File: src/rtl/regfile_pkg.sv
// Shared encodings for the register-file write-back path: load sizes, byte masks, $0 index.
package regfile_pkg;

  localparam int unsigned MASK_W   = 4;
  localparam int unsigned REG_ZERO = 0;

  typedef enum logic [1:0] {
    SZ_WORD = 2'b00,
    SZ_HALF = 2'b01,
    SZ_BYTE = 2'b10,
    SZ_RSVD = 2'b11
  } size_e;

  localparam logic [MASK_W-1:0] MASK_WORD = 4'b1111;
  localparam logic [MASK_W-1:0] MASK_HALF = 4'b0011;
  localparam logic [MASK_W-1:0] MASK_BYTE = 4'b0001;

  // Reserved size writes the full word; the error is flagged separately.
  function automatic logic [MASK_W-1:0] size_to_mask(input logic [1:0] size);
    logic [MASK_W-1:0] mask;
    case (size)
      SZ_HALF: mask = MASK_HALF;
      SZ_BYTE: mask = MASK_BYTE;
      default: mask = MASK_WORD;
    endcase
    return mask;
  endfunction

endpackage

File: src/rtl/rr_arbiter.sv
// Stateless round-robin picker: first valid requester at or after ptr, wrapping.
module rr_arbiter #(
  parameter int unsigned NUM_REQ = 3,
  localparam int unsigned IDX_W  = $clog2(NUM_REQ)
) (
  input  logic [NUM_REQ-1:0] valid,
  input  logic [IDX_W-1:0]   ptr,
  input  logic               en,
  output logic [NUM_REQ-1:0] grant,
  output logic [IDX_W-1:0]   winner
);

  logic             found;
  logic [IDX_W-1:0] idx;

  always_comb begin
    grant  = '0;
    winner = '0;
    found  = 1'b0;
    idx    = '0;
    for (int k = 0; k < int'(NUM_REQ); k++) begin
      idx = IDX_W'((int'(ptr) + k) % int'(NUM_REQ));
      if (en && !found && valid[idx]) begin
        grant[idx] = 1'b1;
        winner     = idx;
        found      = 1'b1;
      end
    end
  end

endmodule

File: src/rtl/regfile_write_arbiter.sv
// Round-robin arbiter sharing the register-file write port among write-back sources.
// Optional operand forwarding from the output stage is enabled with `define WB_FWD_EN.
module regfile_write_arbiter
  import regfile_pkg::*;
#(
  parameter int unsigned NUM_REQ = 3,
  parameter int unsigned DATA_W  = 32,
  parameter int unsigned ADDR_W  = 5
) (
  input  logic                      clk,
  input  logic                      rst_n,
  input  logic [NUM_REQ-1:0]        req_valid,
  output logic [NUM_REQ-1:0]        req_ready,
  input  logic [NUM_REQ*ADDR_W-1:0] req_addr,
  input  logic [NUM_REQ*DATA_W-1:0] req_data,
  input  logic [NUM_REQ*2-1:0]      req_size,
  input  logic                      rf_ready,
  output logic                      rf_we,
  output logic [ADDR_W-1:0]         rf_waddr,
  output logic [DATA_W-1:0]         rf_wdata,
  output logic [MASK_W-1:0]         rf_wmask,
  output logic                      err_size,
  output logic                      busy
`ifdef WB_FWD_EN
  ,
  input  logic [ADDR_W-1:0]         fwd_addr_a,
  input  logic [ADDR_W-1:0]         fwd_addr_b,
  output logic                      fwd_hit_a,
  output logic                      fwd_hit_b,
  output logic [2*DATA_W-1:0]       fwd_data
`endif
);

  localparam int unsigned IDX_W = $clog2(NUM_REQ);

  logic [IDX_W-1:0]   ptr;
  logic [IDX_W-1:0]   winner;
  logic [IDX_W-1:0]   next_ptr_c;
  logic [NUM_REQ-1:0] grant;
  logic               free_c;
  logic               accept_c;
  logic               load_c;
  logic [ADDR_W-1:0]  sel_addr_c;
  logic [DATA_W-1:0]  sel_data_c;
  logic [1:0]         sel_size_c;

  // Stage can take a new write if empty or its current write retires this cycle.
  assign free_c = !rf_we || rf_ready;

  rr_arbiter #(.NUM_REQ(NUM_REQ)) u_rr_arbiter (
    .valid  (req_valid),
    .ptr    (ptr),
    .en     (free_c),
    .grant  (grant),
    .winner (winner)
  );

  assign req_ready = grant;
  assign accept_c  = |grant;
  assign busy      = rf_we;

  // Select the granted requester's payload.
  always_comb begin
    sel_addr_c = '0;
    sel_data_c = '0;
    sel_size_c = '0;
    for (int i = 0; i < int'(NUM_REQ); i++) begin
      if (grant[i]) begin
        sel_addr_c = req_addr[i*ADDR_W +: ADDR_W];
        sel_data_c = req_data[i*DATA_W +: DATA_W];
        sel_size_c = req_size[i*2 +: 2];
      end
    end
  end

  assign next_ptr_c = (winner == IDX_W'(NUM_REQ - 1)) ? '0 : IDX_W'(winner + 1'b1);
  assign load_c     = accept_c && (sel_addr_c != ADDR_W'(REG_ZERO));

  always_ff @(posedge clk or negedge rst_n) begin
    if (!rst_n) begin
      ptr      <= '0;
      rf_we    <= 1'b0;
      rf_waddr <= '0;
      rf_wdata <= '0;
      rf_wmask <= '0;
      err_size <= 1'b0;
    end else begin
      err_size <= accept_c && (sel_size_c == SZ_RSVD);
      if (accept_c) begin
        ptr <= next_ptr_c;
      end
      // $0 transfers are consumed without occupying the stage.
      if (load_c) begin
        rf_we    <= 1'b1;
        rf_waddr <= sel_addr_c;
        rf_wdata <= sel_data_c;
        rf_wmask <= size_to_mask(sel_size_c);
      end else if (rf_ready) begin
        rf_we <= 1'b0;
      end
    end
  end

`ifdef WB_FWD_EN
  // Only full-word pending writes can be forwarded; partial writes need the RF merge.
  always_comb begin
    fwd_hit_a = busy && (rf_waddr == fwd_addr_a) && (fwd_addr_a != ADDR_W'(REG_ZERO))
                && (rf_wmask == MASK_WORD);
    fwd_hit_b = busy && (rf_waddr == fwd_addr_b) && (fwd_addr_b != ADDR_W'(REG_ZERO))
                && (rf_wmask == MASK_WORD);
    fwd_data  = '0;
    if (fwd_hit_a) fwd_data[DATA_W-1:0]        = rf_wdata;
    if (fwd_hit_b) fwd_data[2*DATA_W-1:DATA_W] = rf_wdata;
  end
`endif

endmodule
File: config.mk
export PLATFORM = asap7
export DESIGN_NAME = regfile_write_arbiter
export DESIGN_NICKNAME = d
export VERILOG_FILES = /design/src/rtl/regfile_pkg.sv /design/src/rtl/rr_arbiter.sv /design/src/rtl/regfile_write_arbiter.sv
export SDC_FILE = /design/constraint.sdc
export NUM_CORES = 1
export LEC_CHECK = 0
export BUFFER_PORTS_ARGS = -buffer_cell BUFx2_ASAP7_75t_R
export CAP_MARGIN = 20
export CORE_ASPECT_RATIO = 0.75
export CORE_MARGIN = 2
export CORE_UTILIZATION = 44
export CORNER = BC
export CTS_BUF_LIST = BUFx4_ASAP7_75t_R BUFx8_ASAP7_75t_R
export DETAILED_ROUTE_END_ITERATION = 10
export PLACE_DENSITY = 0.79
export SETUP_SLACK_MARGIN = 40.0
export SLEW_MARGIN = 20
export SYNTH_ARGS = -nofsm -noshare
export SYNTH_HDL_FRONTEND = slang
export SYNTH_SLANG_ARGS = --single-unit
File: constraint.sdc
# times in ps, capacitances in fF
create_clock -name clk -period 220 [get_ports clk]
set_input_delay 0 -clock clk [delete_from_list [all_inputs] [get_ports clk]]
set_output_delay 0 -clock clk [all_outputs]
set_load 2 [all_outputs]
Word level (Yosys, flattened, before mapping)
Cells that the tools add are included.

Flip-flop bits (word level): 45. Word-level logic and storage cells: 74. Bits in writable memories: 0. Memories: 0. Latch bits: 0. Input port bits: 123. Output and inout bits: 47. Bits in read-only memories: 0.

Eq/ne operators: 4. Mux-type cells: 33. Order comparisons: 6. Div/mod/pow operators: 3. Reductions and logical operators: 17. Add/sub/neg operators: 3. Multiply operators: 0. Bitwise logic cells: 2. Shifts and indexed selects: 0.

Operator list (count): $mux W32 (3); $mod A32 B3 Y32 const B (2); $mod A3 B3 Y32 const B (1); $mux W5 (3); $mux W2 (7); $logic_and A1 B1 Y1 (10); $mux W1 (10); $lt A2 B3 Y1 const B (3); $mux W3 (3); $pmux W4 S2 (1); $bmux W1 S2 (3); $demux W1 S2 (3); $eq A2 B2 Y1 const B (3); $ge A2 B1 Y1 const B (3); $or A3 B3 Y3 (2); $reduce_bool A5 Y1 (1); $add A2 B1 Y3 const B (1); $add A2 B2 Y3 const B (1); $logic_not A1 Y1 (3); $reduce_or A3 Y1 (1); $add A2 B1 Y2 const B (1); $eq A2 B1 Y1 const B (1); $reduce_bool A2 Y1 (1); $logic_or A1 B1 Y1 (1).

Depth between registers and ports, before layout
Gate-level depths: netlist of the first run.

Depth after elaboration: 19. Gate-level depth with buffers: 9. Depth with buffers taken out: 6.

Modules after synthesis
From an unflattened synthesis of the first run, not the netlist that was laid out.

Cell total of the unflattened synthesis: 329. Area total of the unflattened synthesis: 44.046 sq um.

By module, submodules not included: regfile_write_arbiter (times used 1, area each 42.617 sq um, cells each 313, sequential area each 16.680 sq um); rr_arbiter (times used 1, area each 1.429 sq um, cells each 16, sequential area each 0.000 sq um).

Worst setup path after synthesis of the first run
No wires, ideal clock.

Path kind: register to register. From: register ptr[0]. To: register rf_waddr[1]. Data arrival time: 227.1 ps. Stages on the path, launching flop included: 8. Data required time: 204.6 ps. Path slack: -22.5 ps. Buffers on the path: 1. Clock period less this slack: 242.5 ps. Library setup time: 15.4 ps. Cells stage by stage: DFFASRHQNx1 > INVx2 > OA22x2 > AOI211x1 > AO221x1 > BUFx2 > OR4x1 > NAND2x1.

Longest elaborated chain between the ends: 18. Elaborated cells between the ends (all ways): 46. Classes of those cells: 2 x add/sub; 3 x div; 6 x order compare; 20 x mux; 2 x bitwise; 13 x reduce/logical.

Ends and longest elaborated chain: start, declared (line regfile_write_arbiter.sv:36) `logic [IDX_W-1:0] ptr;`; start signal, assigned (line regfile_write_arbiter.sv:90) `ptr <= next_ptr_c;`; parallel branches: the longest is 12 deep, another holds $mod A32 B3 Y32; $mux W3 (*) (line rr_arbiter.sv:23) `if (en && !found && valid[idx]) begin`; $mux W5 (3 in a row) (line regfile_write_arbiter.sv:68) `if (grant[i]) begin`; $reduce_bool A5 Y1 (line regfile_write_arbiter.sv:77) `assign load_c = accept_c && (sel_addr_c != ADDR_W'(REG_ZERO));`; $logic_and A1 B1 Y1 (line regfile_write_arbiter.sv:77); end signal, assigned (line regfile_write_arbiter.sv:95) `rf_waddr <= sel_addr_c;`; end, declared (line regfile_write_arbiter.sv:19) `output logic [ADDR_W-1:0] rf_waddr,`.

Mark *: on every way between the ends. The select of a mux whose other input is x is not followed. A chain may end at the register's enable or synchronous reset.

Worst setup path after layout of the first run
From: register ptr[0]. To: register rf_wdata[10].

Longest elaborated chain between the ends: 18. Elaborated cells between the ends (all ways): 49. Classes of those cells: 2 x add/sub; 3 x div; 6 x order compare; 23 x mux; 2 x bitwise; 13 x reduce/logical.

Ends and longest elaborated chain: parallel branches: the longest is 12 deep, another holds $mod A32 B3 Y32; $mux W3 (*) (line rr_arbiter.sv:23); $mux W5 (3 in a row) (line regfile_write_arbiter.sv:68); $reduce_bool A5 Y1 (line regfile_write_arbiter.sv:77); $logic_and A1 B1 Y1 (line regfile_write_arbiter.sv:77); end signal, assigned (line regfile_write_arbiter.sv:96) `rf_wdata <= sel_data_c;`; end, declared (line regfile_write_arbiter.sv:20) `output logic [DATA_W-1:0] rf_wdata,`.

Marks and branches as above.

==> metrics.md, run 1 <==
| Metric | Value |
|---|---|
| Sw power | `0.8958 mW` |
| Antenna-violating nets left | `0` |
| Core Footprint | `90.10 sq um` |
| Area Overhead vs Synth | `80.27%` |
| Die Wd | `between 15 and 20 microns` |
| Sink Count | `44` |
| RSZ-0062 raised after global routing | `true` |
| Crit path largest cell delay | `56 ps` |
| Starting DRC count in detailed routing | `130` |
| M3 wire len | `~910 microns` |
| Port Buf Inserts | `169` |
| Final setup fails | `41` |
| Hold Path Class | `in2async` |
| Top cell type's share of synthesized area | `40.08%` |
| CP arrival | `284 ps` |
| Final setup margin | `-23.11 ps` |
| Slew headroom | `around half` |
| Syn Std Cell Area | `41.61 sq um` |
| CP max-delay cell | `DFFASRHQNx1` |
| Final non-filler cell total | `769` |
| RR Startpoint | `ptr[0]` |
| Share of layout cells above drive strength 1 | `~70%` |
| DRT M2 WL | `510 microns` |
| Reg power frac | `around 24%` |
| First-pass GRT wire length | `2411 microns` |
| Top sig layer | `M7` |
| Fmax | `between 4000 and 5000 MHz` |
| Reg-to-reg endpoint | `rf_wdata[10]` |
| Worst skew pair latency | `44 ps` |
| Largest net degree at the start of global routing | `45` |
| Vias per cell | `7.144` |
| Number of global-route vias before repair | `about 4600` |
| Worst-path maximum fanout | `10` |
| Final period utilization | `110.5%` |
| Failing checks | `hold timing, setup timing` |
| Actual slew at the worst max-slew pin | `157.0 ps` |
| Top Ports | `170` |
| Yosys reg bits | `44` |
| Clock skew | `3.769 ps` |
| Max Slew Vio Count | `0` |
| Dominant synthesized flop cell | `DFFASRHQNx1` |
| Die height | `12.42 microns` |
| WL final | `1900 microns` |
| TritonCTS buffer count | `5` |
| Int Pwr | `1.430 mW` |
| Sequential element share of the synthesized area | `40.08%` |
| GRT Overall Usage | `9.910%` |
| Switching Fraction | `38.52%` |
| Clock Tree Root | `BUFx4` |
| Most numerous cell in the Yosys netlist | `INVx1` |
| WL M4 | `between 300 and 400 microns` |
| Total chip power | `about 2.3 mW` |
| Drt first pass iters | `4` |
| Routability cong. | `0.5713` |
| WHS | `-2.454 ps` |
| DIE AREA | `189.2 sq um` |
| Worst R2R Setup Slack | `-23 ps` |
| Yosys cell types | `29` |
| H-tree depth | `2` |
| Ant. Diodes | `0` |
| Asr flop ratio synth | `100.0%` |
| Hpwl dp | `1159 microns` |
| Cells after Synth | `290` |
| Synth warnings | `1` |
| CP cell instances | `BUFx3 -> OR3x1 -> AND4x1 -> BUFx3 -> AO221x2 -> BUFx6f -> OR5x1 -> OA21x2` |
| Most repeated library cell on the critical path | `BUFx3` |
| Number of placement rows | `30` |
| Critical path's top delay family | `simple AND/OR/NAND/NOR gates` |
| TritonCTS clock tree | `built` |
| Clock share of power | `approximately 7.5%` |
| Starting Density | `a little under half` |
| CTS max path bufs | `2` |
| Crit path capture type | `flip-flop` |
| Final Net Count | `around 830` |
| Clk slew on worst S/H paths | `22 ps` |
| VDD IR max | `17.62 mV` |
| LEAKAGE | `40.48 nW` |
| Final Critical Period | `243.1 ps` |
| Startpoint class of the critical path | `flip-flop` |
| Logic pwr share | `68.4%` |
| Post-layout util | `between 80% and 90%` |
| Vias post-DR | `5494` |
| Reg2Reg Depth | `8` |
| WS Path Type | `reg2reg` |
| Most frequent cells after synthesis | `48 x INVx1, 44 x DFFASRHQNx1, 34 x AO222x2, 34 x OA21x2, 34 x OR5x1` |
| Status | `finished, violations left` |
| Worst path bufs/invs | `3` |
| Power per cell area | `31000 nW/um^2` |
| DR DRC count | `0` |
| Critical Path RT | `between 200 and 300 ps` |
| Average wire per standard cell | `2.471 microns` |
| Final Hold Fails | `7` |
| Synth area leader | `DFFASRHQNx1` |
| Synth top area cells | `DFFASRHQNx1 40%, AO222x2 14%, OR5x1 9.5%` |
| Grt total ovfl | `0` |
| Placed Cells incl. Taps | `between 500 and 600` |
| Syn Area/Cell | `0.1435 sq um` |
| # Max-Cap Violations | `0` |
final cells by class:
class | instances | area [sq um]
flip-flops and latches | 44 | 16.68
multi-input cells | 163 | 20.43
fillers | 354 | 15.09
tie cells | 44 | 1.925
well taps | 60 | 1.750
clock inverters | 3 | 0.2624
repair buffers | 401 | 31.30
inverters | 49 | 2.158
clock buffers | 5 | 0.5103
worst max-delay path by stage:
| stage | start | endpoint | slack, ps | depth (start not counted) |
|---|---|---|---|---|
| 3_5_place_dp | ptr[0] | rf_wmask[1] | -14 | 8 |
| 2_1_floorplan | ptr[0] | rf_wmask[2] | -18 | 7 |
| 6_report | ptr[0] | rf_wdata[10] | -23 | 8 |
| 4_1_cts | ptr[0] | rf_waddr[1] | -14 | 8 |
| 5_1_grt | ptr[0] | rf_wdata[10] | -25 | 8 |
| 3_3_place_gp | ptr[0] | rf_wdata[22] | -8 | 8 |
power by group through the flow:
stage	clock network (mW)	logic, mW	registers (mW)
6_report	0.175	1.59	0.559
5_1_grt	0.180	1.64	0.564
4_1_cts	0.173	1.46	0.557
3_5_place_dp	0	1.36	0.567
3_3_place_gp	0	1.34	0.564
2_1_floorplan	0	0.967	0.566
logic make-up (layout without fill, tap and decap cells):
| family | count (synthesis) | after routing | share of synthesized area (%) |
|---|---|---|---|
| compound gates | 92 | 92 | 30.59 |
| buf+inv | 82 | 458 | 11.21 |
| simple gates | 70 | 70 | 17.62 |
| flops | 44 | 44 | 40.08 |
| other cells | 1 | 44 | 0.1051 |
| xor+xnor | 1 | 1 | 0.3854 |
timing repair:
item / 4_1_cts / 5_1_grt
endpoints found under the hold margin: 86 / 37
setup buffers: 1 / 5
cloned: 4 / 3
hold buffers: 118 / 64
resized for setup: 16 / 13
endpoints found under the setup margin: 45 / 45
pin swaps: 6 / 13
layer usage:
layer	vias to the layer above	global-route usage, %
M1	1931	-
M2	2764	19.47
M3	667	20.15
M4	128	4.611
M5	2	4.265
M6	2	0
M7	-	0
sequential cells by signal (all words and copies together), names as in the netlist:
signal,flops
ptr,2
err_size,1
rf_wmask,3
busy,1
rf_waddr,5
rf_wdata,32
stage by stage:
stage               area (sq um)  setup slack (ps)  setup TNS [ps]
floorplan                  43.61            -18.45          -646.7
global placement           59.03            -8.419          -238.3
detailed placement         59.03            -14.26          -404.4
CTS                        69.24            -14.11          -476.3
global route               75.01            -24.59          -848.2
finish                     75.01            -23.11          -732.2
tightest hold or removal path, cell delays in order:
cell,delay (ps)
BUFx2,10
BUFx2,11
BUFx2,51
cell usage in the layout, fill, tap and decap left out, types with 4 or more instances in the layout:
cell,n
BUFx2,349
NAND2x1,8
TIEHIx1,44
INVx1,48
AO21x1,5
BUFx4,5
DFFASRHQNx1,44
AO222x2,34
OR5x1,34
BUFx6f,21
OR2x2,5
OA21x2,34
BUFx3,28
AO221x1,4
AND4x1,4
No activity file was read; power rests on OpenSTA's default activity.
==> run 2, diff against run 1 <==
- CORE_UTILIZATION: 44 -> 52
- PLACE_DENSITY: 0.79 -> 0.88
- clock period: 220 -> 280 ps (I/O delays scaled with it)
==> run 2 against run 1 <==
  * The flow finishes with violations (hold timing)
  * Power is 24% lower
  * Clock skew decreased by 0.75 ps
  * Via count grew 2.4%
  * Critical path depth did not move
  * Cell count fell by 5.9%
  * Largest cell class unchanged
==> metrics.md, run 2 (synthesis results as in run 1) <==
| Metric | Value |
|---|---|
| Slew headroom | `50.89% (about the same)` |
| RSZ-0062 raised after global routing | `true` |
| Power per cell area | `24700 nW/um^2 (-20%)` |
| Total of fill cells in the finished design | `241 (-32%)` |
| Port Buf Inserts | `169 (unchanged)` |
| Die Wd | `14.33 microns (-5.9%)` |
| Top Ports | `170 (unchanged)` |
| Starting DRC count in detailed routing | `186 (+43%)` |
| Final Net Count | `791 (-4.8%)` |
| Worst-path maximum fanout | `17 (+7)` |
| Final setup fails | `0 (-100%)` |
| Status | `finished, violations left` |
| DR DRC count | `0 (unchanged)` |
| Core Footprint | `77.57 sq um (-14%)` |
| Final Hold Fails | `1 (-6)` |
| Routability cong. | `0.5818 (+1.8%)` |
| # Max-Cap Violations | `0 (unchanged)` |
| CTS max path bufs | `2 (unchanged)` |
| Vias post-DR | `5628 (+2.4%)` |
| WL final | `2000 microns (+5.3%)` |
| TritonCTS clock tree | `built` |
| Reg with most FFs | `rf_wdata` |
| WS Path Type | `reg2reg` |
| Regs by FF count | `rf_wdata (32), rf_waddr (5), rf_wmask (3)` |
| Most repeated library cell on the critical path | `BUFx6f` |
| Max Slew Vio Count | `0 (unchanged)` |
| Final non-filler cell total | `724 (-5.9%)` |
| Worst skew pair latency | `44 ps (about the same)` |
| Clock Tree Root | `BUFx4` |
| Clock skew | `3.022 ps (-0.7464 ps)` |
| M3 wire len | `938 microns (+3.6%)` |
| DIE AREA | `168.3 sq um (-11%)` |
| Hpwl dp | `1077 microns (-7.0%)` |
| LEAKAGE | `36.98 nW (-8.7%)` |
| CP cell instances | `BUFx3 -> OR3x2 -> AOI211x1 -> BUFx6f -> AO221x2 -> BUFx6f -> OR5x1 -> OA21x2` |
| Final period utilization | `86.70% (-24 points)` |
| First-pass GRT wire length | `2454 microns (+1.8%)` |
| Share of layout cells above drive strength 1 | `68.11% (-2.3 points)` |
| Total chip power | `1.763 mW (-24%)` |
| Largest net degree at the start of global routing | `44 (-2.2%)` |
| WL M4 | `366 microns (+16%)` |
| Grt total ovfl | `0 (unchanged)` |
| Hold Path Class | `in2reg` |
| Actual slew at the worst max-slew pin | `157.1 ps (+0.1522 ps)` |
| Placed Cells incl. Taps | `537 (-5.1%)` |
| Final Critical Period | `242.8 ps (-0.3603 ps)` |
| VDD IR max | `10.76 mV (-39%)` |
| Antenna-violating nets left | `0 (unchanged)` |
| Ant. Diodes | `0 (unchanged)` |
| DRT M2 WL | `499 microns (-2.2%)` |
| Drt first pass iters | `4 (unchanged)` |
| Number of global-route vias before repair | `4560 (-1.4%)` |
| Number of placement rows | `28 (-6.7%)` |
| CP arrival | `284 ps (about the same)` |
| Startpoint class of the critical path | `flip-flop` |
| Clk slew on worst S/H paths | `21 ps (about the same)` |
| Failing checks | `hold timing` |
| Highest-count cells in the layout ignoring fill and taps | `332 x BUFx2, 48 x INVx1, 44 x DFFASRHQNx1, 44 x TIEHIx1` |
| Worst path bufs/invs | `3 (unchanged)` |
| Die height | `11.75 microns (-5.4%)` |
| Crit path capture type | `flip-flop` |
| Critical Path RT | `321 ps (+60 ps)` |
| Largest register FFs | `32 (unchanged)` |
| Post-layout util | `92.05% (+8.8 points)` |
| Area Overhead vs Synth | `71.59%` |
| WHS | `-0.6382 ps (+1.815 ps)` |
| Crit path largest cell delay | `47 ps (-8 ps)` |
| TritonCTS buffer count | `5 (unchanged)` |
| Average wire per standard cell | `2.762 microns (+12%)` |
| GRT Overall Usage | `11.35% (+1.4 points)` |
| Critical path's top delay family | `compound AO/OA/AOI/OAI gates` |
| Starting Density | `53.65% (+7.5 points)` |
| Setup TNS Final | `0 ps (+732.2 ps)` |
| Vias per cell | `7.773 (+8.8%)` |
| Sink Count | `44 (unchanged)` |
| Fmax | `4119 MHz (+0.15%)` |
| CP max-delay cell | `DFFASRHQNx1` |
| H-tree depth | `2 (unchanged)` |
| Commonest non-fill, non-tap cell in the layout | `BUFx2` |
[run 2: changes by cell type in the layout (fill, tap and decap cells not counted), sizes merged]
cell   before  now
BUF       406  360
AO221       7   12
AND4        6    7
INV        52   51
[run 2: through the flow]
step / hold WS, ps / instance area (sq um) / setup slack [ps]
final: -0.6382 / 71.40 / 37.25
after global routing: -1.120 / 71.40 / 33.69
after CTS: -11.93 / 66.91 / 42.11
after detailed placement: 19.47 / 56.06 / 11.07
after global placement: 19.16 / 56.06 / 16.68
after floorplan: -16.90 / 43.51 / 40.93
[run 2: worst paths after layout]
check | slack, ps | to | startpoint | cells after the start
worst max register to register | 37 | rf_wdata[7] | ptr[0] | 8
max in group asynchronous | 208 | rf_wdata[12] | rst_n | 6
worst max-delay path | 37 | rf_wdata[7] | ptr[0] | 8
worst min register to register | 40 | rf_wmask[0] | rf_wmask[0] | 1
min in group asynchronous | 5 | rf_wdata[31] | rst_n | 6
worst min-delay path | -0.6 | rf_wdata[14] | req_data[14] | 4
[run 2: where the power goes]
part / internal, mW / leakage, nW / switching, mW
clock network: 0.0466 / 0.478 / 0.0827
registers: 0.398 / 5.08 / 0.0435
logic: 0.615 / 31.4 / 0.578
[run 2: layer usage]
layer | vias to the layer above | share of wire [%] | GRT usage (%)
M1 | 1873 | - | -
M2 | 2794 | 25 | 21.98
M3 | 807 | 47 | 22.59
M4 | 154 | 18 | 5.301
M5 | 0 | 9.8 | 5.815
M6 | 0 | 0 | 0
M7 | - | 0 | 0
[run 2: what timing repair did]
action                     4_1_cts  5_1_grt
hold buffers                   112       50
pin swaps                        4        5
setup endpoints to repair       41       37
setup buffers                    6        4
gates resized for setup         12       13
hold endpoints to repair        86       24
cloned                           6        2
[run 2: layout make-up]
type                            count  area, sq um  area share (%)
Clock buffer                        5       0.5103          0.7147
Clock inverter                      2       0.1458          0.2042
Inverter                           49        2.158           3.022
Multi-Input combinational cell    169        21.58           30.22
Sequential cell                    44        16.68           23.36
Tap cell                           56        1.633           2.287
Tie cell                           44        1.925           2.696
Timing Repair Buffer              355        26.77           37.49
[run 2: worst reg2reg max path: cells and delay by family, from the launching register on]
| kind | cells | stage delay (ps) |
|---|---|---|
| and+or+nand+nor | 2 | 60 |
| DFF | 1 | 47 |
| buffers and inverters | 3 | 61 |
| AOI/OAI and AO/OA | 3 | 72 |
